`config.mk`:
```
export PLATFORM = ihp-sg13g2
export DESIGN_NAME = serial_word_transmitter
export DESIGN_NICKNAME = d
export VERILOG_FILES = /design/src/rtl/serial_tx_pkg.sv /design/src/rtl/serial_bit_counter.sv /design/src/rtl/serial_word_transmitter.sv
export SDC_FILE = /design/constraint.sdc
export NUM_CORES = 1
export LEC_CHECK = 0
export ABC_CLOCK_PERIOD_IN_PS = 3250
export BUFFER_PORTS_ARGS = -buffer_cell sg13g2_buf_4
export CAP_MARGIN = 20
export CORE_MARGIN = 22
export CORE_UTILIZATION = 45
export CTS_BUF_LIST = sg13g2_buf_8 sg13g2_buf_16
export CTS_CLUSTER_SIZE = 8
export DETAILED_ROUTE_END_ITERATION = 10
export HOLD_SLACK_MARGIN = 0.06
export PLACE_DENSITY = 0.68
export RECOVER_POWER = 50
export SYNTH_ARGS = -nofsm -noshare
export SYNTH_HDL_FRONTEND = slang
export SYNTH_SLANG_ARGS = --single-unit
```
`constraint.sdc`:
```
create_clock -name Clk_In -period 3.25 [get_ports Clk_In]
set_clock_uncertainty 0.15 [all_clocks]
set_input_delay 0.975 -clock Clk_In [delete_from_list [all_inputs] [get_ports Clk_In]]
set_output_delay 0.975 -clock Clk_In [all_outputs]
set_load 0.05 [all_outputs]
```
`src/rtl/serial_tx_pkg.sv`:
```
// serial_tx_pkg: shared FSM encoding, default word length and counter-width helper
package serial_tx_pkg;
   localparam int DEFAULT_DATA_WIDTH = 16;
   typedef enum logic [1:0] {IDLE, SHIFT, PARITY} tx_state_e;
   function automatic int cnt_width(input int w);
      return (w < 2) ? 1 : $clog2(w);
   endfunction
endpackage

```
`src/rtl/serial_bit_counter.sv`:
```
// serial_bit_counter: counts 0..N-1 and flags the terminal value
module serial_bit_counter
   import serial_tx_pkg::*;
#(
   parameter int N  = DEFAULT_DATA_WIDTH,
   parameter int CW = cnt_width(N)
) (
   input  logic          clk,
   input  logic          rst,
   input  logic          clr_i,
   input  logic          en_i,
   output logic [CW-1:0] count_o,
   output logic          tc_o
);
   logic [CW-1:0] count_q;
   always_ff @(posedge clk)
      count_q <= (rst || clr_i) ? '0 : en_i ? count_q + CW'(1) : count_q;
   assign count_o = count_q;
   assign tc_o    = count_q == CW'(N - 1);
endmodule

```
`src/rtl/serial_word_transmitter.sv`:
```
// serial_word_transmitter: LSB-first word serializer with ready/valid intake and frame counter.
// Defining SERIAL_TX_PARITY_EN appends an even-parity bit to every frame.
module serial_word_transmitter
   import serial_tx_pkg::*;
#(
   parameter int DATA_WIDTH = DEFAULT_DATA_WIDTH
) (
   input  logic                  Clk_In,
   input  logic                  Reset_In,
   input  logic [DATA_WIDTH-1:0] Data_In,
   input  logic                  Data_Valid_In,
   output logic                  Data_Ready_Out,
   output logic                  Serial_Data_Out,
   output logic                  Serial_Valid_Out,
   output logic                  Busy_Out,
   output logic [15:0]           Words_Sent_Out
);
   localparam int CW = cnt_width(DATA_WIDTH);
`ifdef SERIAL_TX_PARITY_EN
   localparam bit PARITY_EN = 1'b1;
   logic parity_q;
`else
   localparam bit PARITY_EN = 1'b0;
`endif
   tx_state_e             state_q;
   logic [DATA_WIDTH-1:0] shift_q;
   logic                  data_q, valid_q, busy_q, ready_q;
   logic [15:0]           words_q;
   logic [CW-1:0]         count;
   logic                  tc, accept, last_bit, next_last, frame_done;

   assign accept    = Data_Valid_In & ready_q;
   assign last_bit  = (state_q == SHIFT) && tc;
   assign next_last = count == CW'(DATA_WIDTH - 2);
`ifdef SERIAL_TX_PARITY_EN
   assign frame_done = state_q == PARITY;
`else
   assign frame_done = last_bit;
`endif

   serial_bit_counter #(.N(DATA_WIDTH)) u_bit_counter (
      .clk    (Clk_In),
      .rst    (Reset_In),
      .clr_i  (accept),
      .en_i   ((state_q == SHIFT) && !tc),
      .count_o(count),
      .tc_o   (tc)
   );

   // Accepting during the last bit reloads the shifter so frames run back to back.
   always_ff @(posedge Clk_In) begin
      if (Reset_In) begin
         state_q <= IDLE;
         shift_q <= '0;
         data_q  <= 1'b0;
         valid_q <= 1'b0;
         busy_q  <= 1'b0;
         ready_q <= 1'b0;
         words_q <= '0;
`ifdef SERIAL_TX_PARITY_EN
         parity_q <= 1'b0;
`endif
      end else begin
         if (frame_done) words_q <= words_q + 16'd1;
         if (accept) begin
            state_q <= SHIFT;
            shift_q <= Data_In >> 1;
            data_q  <= Data_In[0];
            valid_q <= 1'b1;
            busy_q  <= 1'b1;
            ready_q <= 1'b0;
`ifdef SERIAL_TX_PARITY_EN
            parity_q <= ^Data_In;
`endif
         end else if ((state_q == SHIFT) && !tc) begin
            shift_q <= shift_q >> 1;
            data_q  <= shift_q[0];
            ready_q <= !PARITY_EN && next_last;
         end
`ifdef SERIAL_TX_PARITY_EN
         else if (last_bit) begin
            state_q <= PARITY;
            data_q  <= parity_q;
            ready_q <= 1'b0;
         end
`endif
         else begin
            state_q <= IDLE;
            data_q  <= 1'b0;
            valid_q <= 1'b0;
            busy_q  <= 1'b0;
            ready_q <= 1'b1;
         end
      end
   end

   assign Data_Ready_Out   = ready_q;
   assign Serial_Data_Out  = data_q;
   assign Serial_Valid_Out = valid_q;
   assign Busy_Out         = busy_q;
   assign Words_Sent_Out   = words_q;
endmodule
```
==> impl_results.md, run 1 <==
* Status: complete, no violations
* Worst-path cell chain: dlygate4sd2_1 -> and2_1 -> buf_1 -> buf_1 -> buf_1 -> a21oi_1 -> a221oi_1
* Layout area overhead at 28.6%
* Cell repeated most along the worst path: buf_1
* Initial Util at 0.475
* Post-CTS setup buffer count at 0
* Yosys cell types at 24
* CP Buf/Inv Count at 4
* Worst min path class: flip-flop to flip-flop
* H-tree depth at 3
* FF-to-FF End: Words_Sent_Out[12]
* Worst vdd ir at 1.90 mV
* Crit path kind: input port to flip-flop
* Final period util at 0.642
* Max-fanout violation count at 0
* RSZ-0062 raised after global routing: false
* Site Rows at 22
* Delay of the slowest cell on the worst path at 180 ps
* TritonCTS clock tree: done
* Worst EP required at 3130 ps
* Worst r2r src: Words_Sent_Out[1]
* Fin. Hold Viols at 0
* Fin area at 4420 um^2
* Synth top area share at 0.542
* Slowest stage cell, crit path: dlygate4sd2_1
* PortBufs at 38
* Pwr Total at 0.00105 W
* Final cell count without fillers at 289
* End of the critical path: shift_q[3]
* Reg2reg setup slack at 1700 ps
* Largest net degree at the start of global routing at 9
* Avg WL per Cell at 21.0 um
* Clock root cell: buf_8
* RD Place Congestion at 0.521
* Synth area leaders: dfrbpq_1, a21oi_1, a221oi_1, nand2_1, buf_1
* DR vias/cell at 5.31
* Sequential share of the synthesized area at 0.542
* Residual DRC at 0
* Dpl cell area at 4230 um^2
* Pre-CTS setup slack at 1110 ps
* TNS Setup at 0 ps
* CP top delay family: buffers and inverters
* Share of layout cells above drive strength 1 at 0.145
* Inst Count DP at 278
* Diodes inserted at 0
* CTS Hold Bufs at 0
* Filler cells at 388
* Gr usage total at 0.0520
* Die width at 131 um
* Synthesized flop and latch total at 38
* Final ANT Viol Nets at 0
* Highest Clock Rate at 0.479 GHz
* Largest area contributor in the netlist: dfrbpq_1
* Final Critical Period at 2090 ps
* Gr ovfl total at 0
* Clk sink count at 38
* CP Depth at 7
* Post-CTS sizing at 0
* Fin nets at 308
* Final HPWL DP at 4.72 mm
* Cell Area, Synth at 3430 um^2
* First-pass GRT wire length at 9.98 mm
* Syn Area/Cell at 16.8 um^2
* Tap Count at 0
* Die area at 17,300 um^2
* 1st-iter DRT viols at 41
* Arr. time, crit path at 1970 ps
* Synth Instances at 205
* Critical Path Fanout Max at 7
* Pins Over Slew Limit at 0
* Die height at 131 um
* Maxcap violations at 0
* Core footprint at 7220 um^2
* Io pins at 39
* Yosys warns at 1
* Worst Reg2Reg Path Length in Cells at 4
* Post-Route WL at 6.06 mm
* Slew headroom at 0.830
* P_leak at 197 nW
* Max Buffers Root-to-Sink at 2
* Num CTS Buffers at 9
* Power per cell area at 237 nW/um^2
* Final setup fails at 0
* Vias in the first global route at 1,627
* Worst Tran Pin Value at 426 ps
* Initial antenna violation count at 0
* TritonRoute pass-1 iters at 4
* CP endpoint kind: flip-flop
* Worst-Skew Late Latency at 170 ps
* Crit start category: input port
* Fin worst setup slack at 1160 ps
* Vias at 1,536
* Hold Crit Depth at 2
* CP startpoint: Data_Valid_In
* Clock slew at reported path FFs at 30 ps
==> cells by family after synthesis <==
| group | Yosys count | synth area share |
|---|---|---|
| AO/OA/AOI/OAI | 48 | 0.149 |
| AND/OR/NAND/NOR | 75 | 0.202 |
| buffers and inverters | 33 | 0.0629 |
| flip-flops | 38 | 0.542 |
| other | 1 | 0.00211 |
| XOR/XNOR | 10 | 0.0423 |
==> state kept, by name (all words and copies together), names as in the netlist <==
name                   count
Data_Ready_Out             1
shift_q                   15
Words_Sent_Out            16
u_bit_counter.count_o      4
Serial_Data_Out            1
Busy_Out                   1
==> synth_stat cells (all sizes together) <==
library cell / instances
nor4: 4
nor2b: 1
buf: 16
nor3: 2
and3: 4
xor2: 4
nand3b: 3
or3: 3
nand3: 9
nand2b: 1
xnor2: 6
a21oi: 27
nand4: 6
inv: 17
dfrbpq: 38
a221oi: 14
nand2: 21
tiehi: 1
nor2: 14
or4: 2
and2: 5
o21ai: 7
==> worst register-to-register path: stages, from the launching register on <==
cell,delay (ps)
dfrbpq_1,230
nand4_1,330
nor4_1,440
nand3b_1,170
a21oi_1,100
==> final cells by class <==
class | instances | area, um^2 | area share
Inverter | 17 | 92.5 | 0.0210
Sequential cell | 38 | 1860 | 0.422
Clock buffer | 9 | 212 | 0.0481
Tie cell | 38 | 276 | 0.0624
Multi-Input combinational cell | 133 | 1340 | 0.303
Clock inverter | 2 | 10.9 | 0.00247
Timing Repair Buffer | 52 | 624 | 0.141
==> report_power, final <==
part           internal (W)  switching [W]
combinational     0.0000231      0.0000355
sequential         0.000655     0.00000684
clock              0.000205       0.000122
total              0.000883       0.000164
==> layer usage <==
layer	up-vias	global-route usage	wire (um)
Metal1	872	-	-
Metal2	647	0.134	3510
Metal3	17	0.0804	2500
Metal4	0	0	41
Metal5	-	0	0
==> stage by stage <==
step | util | hold slack (ps)
3_3_place_gp | 0.586 | 138
5_1_grt | 0.611 | 170
3_5_place_dp | 0.586 | 148
6_report | 0.611 | 152
4_1_cts | 0.617 | 156
2_1_floorplan | - | 127
==> worst min path at each step <==
stage / startpoint / end
global route: shift_q[14] / shift_q[14]
finish: shift_q[9] / shift_q[9]
floorplan: shift_q[0] / Serial_Data_Out
detailed placement: shift_q[1] / shift_q[1]
CTS: shift_q[12] / shift_q[12]
global placement: shift_q[2] / shift_q[2]
==> cell usage in the layout, fill, tap and decap left out, types with 6 or more instances in the layout <==
cell,count
dfrbpq_1,38
tiehi,38
buf_4,33
a21oi_1,27
nand2_1,21
inv_1,19
buf_1,18
nor2_1,14
a221oi_1,14
nand3_1,9
buf_8,9
o21ai_1,7
nand4_1,6
xnor2_1,6
Power figures use the tool's default switching activity.
==> run 2: changes to the inputs <==
--- a/config.mk
+++ b/config.mk
@@ -5,7 +5,7 @@
 export SDC_FILE = /design/constraint.sdc
 export NUM_CORES = 1
 export LEC_CHECK = 0
-export ABC_CLOCK_PERIOD_IN_PS = 3250
+export ABC_CLOCK_PERIOD_IN_PS = 1800
 export BUFFER_PORTS_ARGS = -buffer_cell sg13g2_buf_4
 export CAP_MARGIN = 20
 export CORE_MARGIN = 22
@@ -14,7 +14,7 @@
 export CTS_CLUSTER_SIZE = 8
 export DETAILED_ROUTE_END_ITERATION = 10
 export HOLD_SLACK_MARGIN = 0.06
-export PLACE_DENSITY = 0.68
+export PLACE_DENSITY = 0.71
 export RECOVER_POWER = 50
 export SYNTH_ARGS = -nofsm -noshare
 export SYNTH_HDL_FRONTEND = slang
==> constraint.sdc (replaced) <==
create_clock -name Clk_In -period 1.8 [get_ports Clk_In]
set_clock_uncertainty 0.15 [all_clocks]
set_input_delay 0.54 -clock Clk_In [delete_from_list [all_inputs] [get_ports Clk_In]]
set_output_delay 0.54 -clock Clk_In [all_outputs]
set_load 0.05 [all_outputs]
==> run 2 against run 1 <==
Net effect:
- critical path depth decreased by 1
- first-iteration DRC count increased by 63%
- global-route usage fell by 0.093 points
- clock power up 81%
- final cell count increased by 0.35%
- critical path type unchanged
- highest routed layer is now Metal5
==> impl_results.md, run 2 (same netlist as run 1, synthesis figures left out) <==
* Max Buffers Root-to-Sink at 2
* Final hold slack at 150 ps
* H-tree depth at 3
* Crit path kind: input port to flip-flop
* Die height at 131 um
* Die width at 131 um
* Worst-path cell chain: dlygate4sd2_1 -> and2_1 -> buf_1 -> buf_2 -> a21oi_1 -> a221oi_1
* Fin. Hold Viols at 0
* Die area at 17,300 um^2
* Max reg flops at 16
* Crit start category: input port
* TritonCTS clock tree: done
* Clk sink count at 38
* Filler cells at 426
* Slew headroom at 0.860
* Clock slew at reported path FFs at 30 ps
* Final setup fails at 0
* Sequential Power Share at 0.632
* Num CTS Buffers at 9
* Io pins at 39
* Gr ovfl total at 0
* Arr. time, crit path at 1350 ps
* Worst min path class: flip-flop to flip-flop
* Worst EP required at 1670 ps
* Worst-Skew Late Latency at 170 ps
* DR vias/cell at 5.32
* Switch share at 0.156
* Switching Power at 0.000295 W
* Final HPWL DP at 4.73 mm
* Avg WL per Cell at 20.7 um
* Core footprint at 7220 um^2
* Pins Over Slew Limit at 0
* Share of layout cells above drive strength 1 at 0.124
* Initial Util at 0.475
* Highest Clock Rate at 0.678 GHz
* Delay of the slowest cell on the worst path at 180 ps
* Most frequent cells in the layout: dfrbpq_1, tiehi, a21oi_1
* Layout area overhead at 27.5%
* Final ANT Viol Nets at 0
* Logic pwr share at 0.056
* Vias at 1,544
* Critical Path Fanout Max at 7
* PortBufs at 38
* Diodes inserted at 0
* TritonRoute pass-1 iters at 4
* Tap Count at 0
* P_leak at 195 nW
* Worst Tran Pin Value at 351 ps
* Slowest stage cell, crit path: dlygate4sd2_1
* Vias in the first global route at 1,631
* Gr usage total at 0.0510
* Largest net degree at the start of global routing at 9
* Post-CTS setup buffer count at 0
* CP endpoint kind: flip-flop
* Site Rows at 22
* Clock power frac at 0.312
* Final Critical Period at 1470 ps
* Fin nets at 309
* Max-fanout violation count at 0
* Status: complete, no violations
* First-pass GRT wire length at 9.81 mm
* Power per cell area at 432 nW/um^2
* Int Pwr at 0.00160 W
* Initial antenna violation count at 0
* Maxcap violations at 0
* Post-CTS sizing at 0
* Final cell count without fillers at 290
* RD Place Congestion at 0.507
* Worst vdd ir at 3.87 mV
* Inst Count DP at 279
* RSZ-0062 raised after global routing: false
* TNS Setup at 0 ps
* Clock root cell: buf_8
* Residual DRC at 0
* Final period util at 0.819
* 1st-iter DRT viols at 67
* CTS Hold Bufs at 0
* Post-Route WL at 6.00 mm
run 2: path summary, 6_finish.rpt:
kind,startpoint,endpoint,slack [ps],cells past startpoint
setup reg to reg,Words_Sent_Out[1],Words_Sent_Out[11],380,4
hold / removal,shift_q[14],shift_q[14],150,2
setup / recovery,Data_Valid_In,shift_q[3],330,6
hold reg to reg,shift_q[14],shift_q[14],150,2
run 2: through the flow:
step	total power, W	cell area, um^2	util	setup WS [ps]
3_3_place_gp	0.00131	4240	0.587	326
6_report	0.00189	4380	0.606	326
4_1_cts	0.00191	4470	0.618	388
2_1_floorplan	0.00127	3700	-	351
5_1_grt	0.00195	4380	0.606	244
3_5_place_dp	0.00131	4240	0.587	263
run 2: power groups by stage:
stage	registers [W]	logic, W	clock network, W
final	0.00120	0.000106	0.000589
after global routing	0.00120	0.000119	0.000637
after CTS	0.00120	0.000108	0.000604
after detailed placement	0.00120	0.000107	0
after global placement	0.00120	0.000106	0
after floorplan	0.00121	0.0000592	0
run 2: layer usage:
| metal | track usage | wire length (um) | vias to the layer above |
|---|---|---|---|
| Metal4 | 0 | 41 | 2 |
| Metal5 | 0 | 2 | - |
| Metal1 | - | - | 876 |
| Metal3 | 0.0725 | 2450 | 8 |
| Metal2 | 0.140 | 3500 | 658 |
run 2: critical path, delay by kind of cell:
family | cells | cell delay, ps
buffers and inverters | 3 | 480
AOI/OAI and AO/OA | 2 | 190
and+or+nand+nor | 1 | 130
run 2: layout make-up:
class,instances,area [um^2],area share
clock buffers,9,212,0.0485
clock inverters,2,10.9,0.00249
inverters,17,92.5,0.0211
multi-input cells,133,1350,0.308
flip-flops and latches,38,1860,0.425
tie cells,38,276,0.0630
repair buffers,53,575,0.131
==> run 3: changes to the inputs <==
--- a/config.mk
+++ b/config.mk
@@ -5,7 +5,7 @@
 export SDC_FILE = /design/constraint.sdc
 export NUM_CORES = 1
 export LEC_CHECK = 0
-export ABC_CLOCK_PERIOD_IN_PS = 1800
+export ABC_CLOCK_PERIOD_IN_PS = 1500
 export BUFFER_PORTS_ARGS = -buffer_cell sg13g2_buf_4
 export CAP_MARGIN = 20
 export CORE_MARGIN = 22
@@ -14,7 +14,7 @@
 export CTS_CLUSTER_SIZE = 8
 export DETAILED_ROUTE_END_ITERATION = 10
 export HOLD_SLACK_MARGIN = 0.06
-export PLACE_DENSITY = 0.71
+export PLACE_DENSITY = 0.68
 export RECOVER_POWER = 50
 export SYNTH_ARGS = -nofsm -noshare
 export SYNTH_HDL_FRONTEND = slang
==> constraint.sdc (replaced) <==
create_clock -name Clk_In -period 1.5 [get_ports Clk_In]
set_clock_uncertainty 0.15 [all_clocks]
set_input_delay 0.45 -clock Clk_In [delete_from_list [all_inputs] [get_ports Clk_In]]
set_output_delay 0.45 -clock Clk_In [all_outputs]
set_load 0.05 [all_outputs]
==> run 3 against run 2 <==
Net effect:
- utilization is 0.10 points lower
- critical path type is now flip-flop to flip-flop
- via count increased by 2.1%
- wire length rose by 0.33%
- critical endpoint is now Words_Sent_Out[14]
- first-iteration DRC count decreased by 30%
==> impl_results.md, run 3 (same netlist as run 1, synthesis figures left out) <==
* Worst Tran Pin Value at 248 ps
* Most frequent cells in the layout: buf_1, dfrbpq_1, tiehi
* WHS Endpoint: shift_q[2]
* Status: complete, no violations
* Largest net degree at the start of global routing at 9
* RSZ-0062 raised after global routing: false
* Worst-path cell chain: nand4_1 -> or4_1 -> or3_1 -> a21oi_1
* Delay of the slowest cell on the worst path at 300 ps
* DR vias/cell at 5.32
* Hold path startpoint: shift_q[2]
* Die height at 131 um
* Avg WL per Cell at 20.3 um
* Num CTS Buffers at 9
* Worst-Skew Late Latency at 170 ps
* Fin nets at 315
* Gr ovfl total at 0
* Final setup fails at 0
* Layout area overhead at 27.3%
* PortBufs at 38
* Gr usage total at 0.0500
* Initial antenna violation count at 0
* Diodes inserted at 0
* P_leak at 195 nW
* Final period util at 0.860
* Final ANT Viol Nets at 0
* FF-to-FF End: Words_Sent_Out[14]
* Clock slew at reported path FFs at 30 ps
* Worst min path class: flip-flop to flip-flop
* TritonCTS clock tree: done
* Max Buffers Root-to-Sink at 2
* Post-CTS sizing at 0
* Io pins at 39
* Worst Reg2Reg Path Length in Cells at 4
* Critical Path Fanout Max at 5
* H-tree depth at 3
* Final HPWL DP at 4.72 mm
* Crit path kind: flip-flop to flip-flop
* TNS Setup at 0 ps
* Clk sink count at 38
* Vias in the first global route at 1,635
* Max-fanout violation count at 0
* First-pass GRT wire length at 9.71 mm
* Highest Clock Rate at 0.775 GHz
* Fin area at 4370 um^2
* Pins Over Slew Limit at 0
* Vias at 1,576
* Worst vdd ir at 2.59 mV
* CTS Hold Bufs at 0
* Crit start category: flip-flop
* Final Critical Period at 1290 ps
* Die area at 17,300 um^2
* 1st-iter DRT viols at 47
* TritonRoute pass-1 iters at 4
* Post-Route WL at 6.02 mm
* RD Place Congestion at 0.521
* Die width at 131 um
* Max reg flops at 16
* CP startpoint: Words_Sent_Out[2]
* Worst EP required at 1390 ps
* Slew headroom at 0.901
* Share of layout cells above drive strength 1 at 0.101
* Slowest stage cell, crit path: or4_1
* Final hold slack at 148 ps
* Clock root cell: buf_8
* Residual DRC at 0
* Post-CTS setup buffer count at 0
* Reg2reg setup slack at 210 ps
* Site Rows at 22
* Commonest non-fill, non-tap cell in the layout: buf_1
* Arr. time, crit path at 1180 ps
* Maxcap violations at 0
* Fin. Hold Viols at 0
* Power per cell area at 518 nW/um^2
* Core footprint at 7220 um^2
* CP endpoint kind: flip-flop
* Worst r2r src: Words_Sent_Out[2]
* Hold Crit Depth at 2
* Dpl cell area at 4290 um^2
* Tap Count at 0
* Initial Util at 0.475
[run 3: report_power, final]
group          switching, W  internal [W]
Sequential        0.0000142       0.00142
Clock              0.000260      0.000443
Combinational     0.0000764     0.0000509
[run 3: per-layer routing]
| metal | track usage | routed length [um] | vias up |
|---|---|---|---|
| Metal5 | 0 | 0 | - |
| Metal4 | 0 | 61 | 0 |
| Metal3 | 0.0759 | 2600 | 7 |
| Metal2 | 0.131 | 3360 | 682 |
| Metal1 | - | - | 887 |
[run 3: cell type report]
| cell class | count | area [um^2] |
|---|---|---|
| Fill cell | 406 | 2850 |
| Clock buffer | 9 | 212 |
| Tie cell | 38 | 276 |
| Sequential cell | 38 | 1860 |
| Timing Repair Buffer | 59 | 568 |
| Multi-Input combinational cell | 133 | 1350 |
| Inverter | 17 | 92.5 |
| Clock inverter | 2 | 10.9 |
[run 3: worst max-delay path by stage]
stage | end | slack [ps] | cells past startpoint
CTS | Words_Sent_Out[14] | 210 | 4
global route | Words_Sent_Out[14] | 120 | 4
finish | Words_Sent_Out[14] | 210 | 4
global placement | shift_q[3] | 210 | 5
floorplan | Words_Sent_Out[11] | 50 | 4
detailed placement | shift_q[3] | 190 | 5
[run 3: critical path, delay by kind of cell (launching register included)]
| family | cells | cell delay (ps) |
|---|---|---|
| AND/OR/NAND/NOR | 3 | 720 |
| flip-flops | 1 | 220 |
| AO/OA/AOI/OAI | 1 | 80 |
[run 3: per-stage QoR]
step                      utilization  total power, W  worst slack, ps  std cells
after floorplan                     -         0.00152             50.8        242
after global placement          0.593         0.00157              206        285
after detailed placement        0.593         0.00158              194        285
after CTS                       0.624         0.00228              208        296
after global routing            0.605         0.00233              115        296
final                           0.605         0.00226              210        296
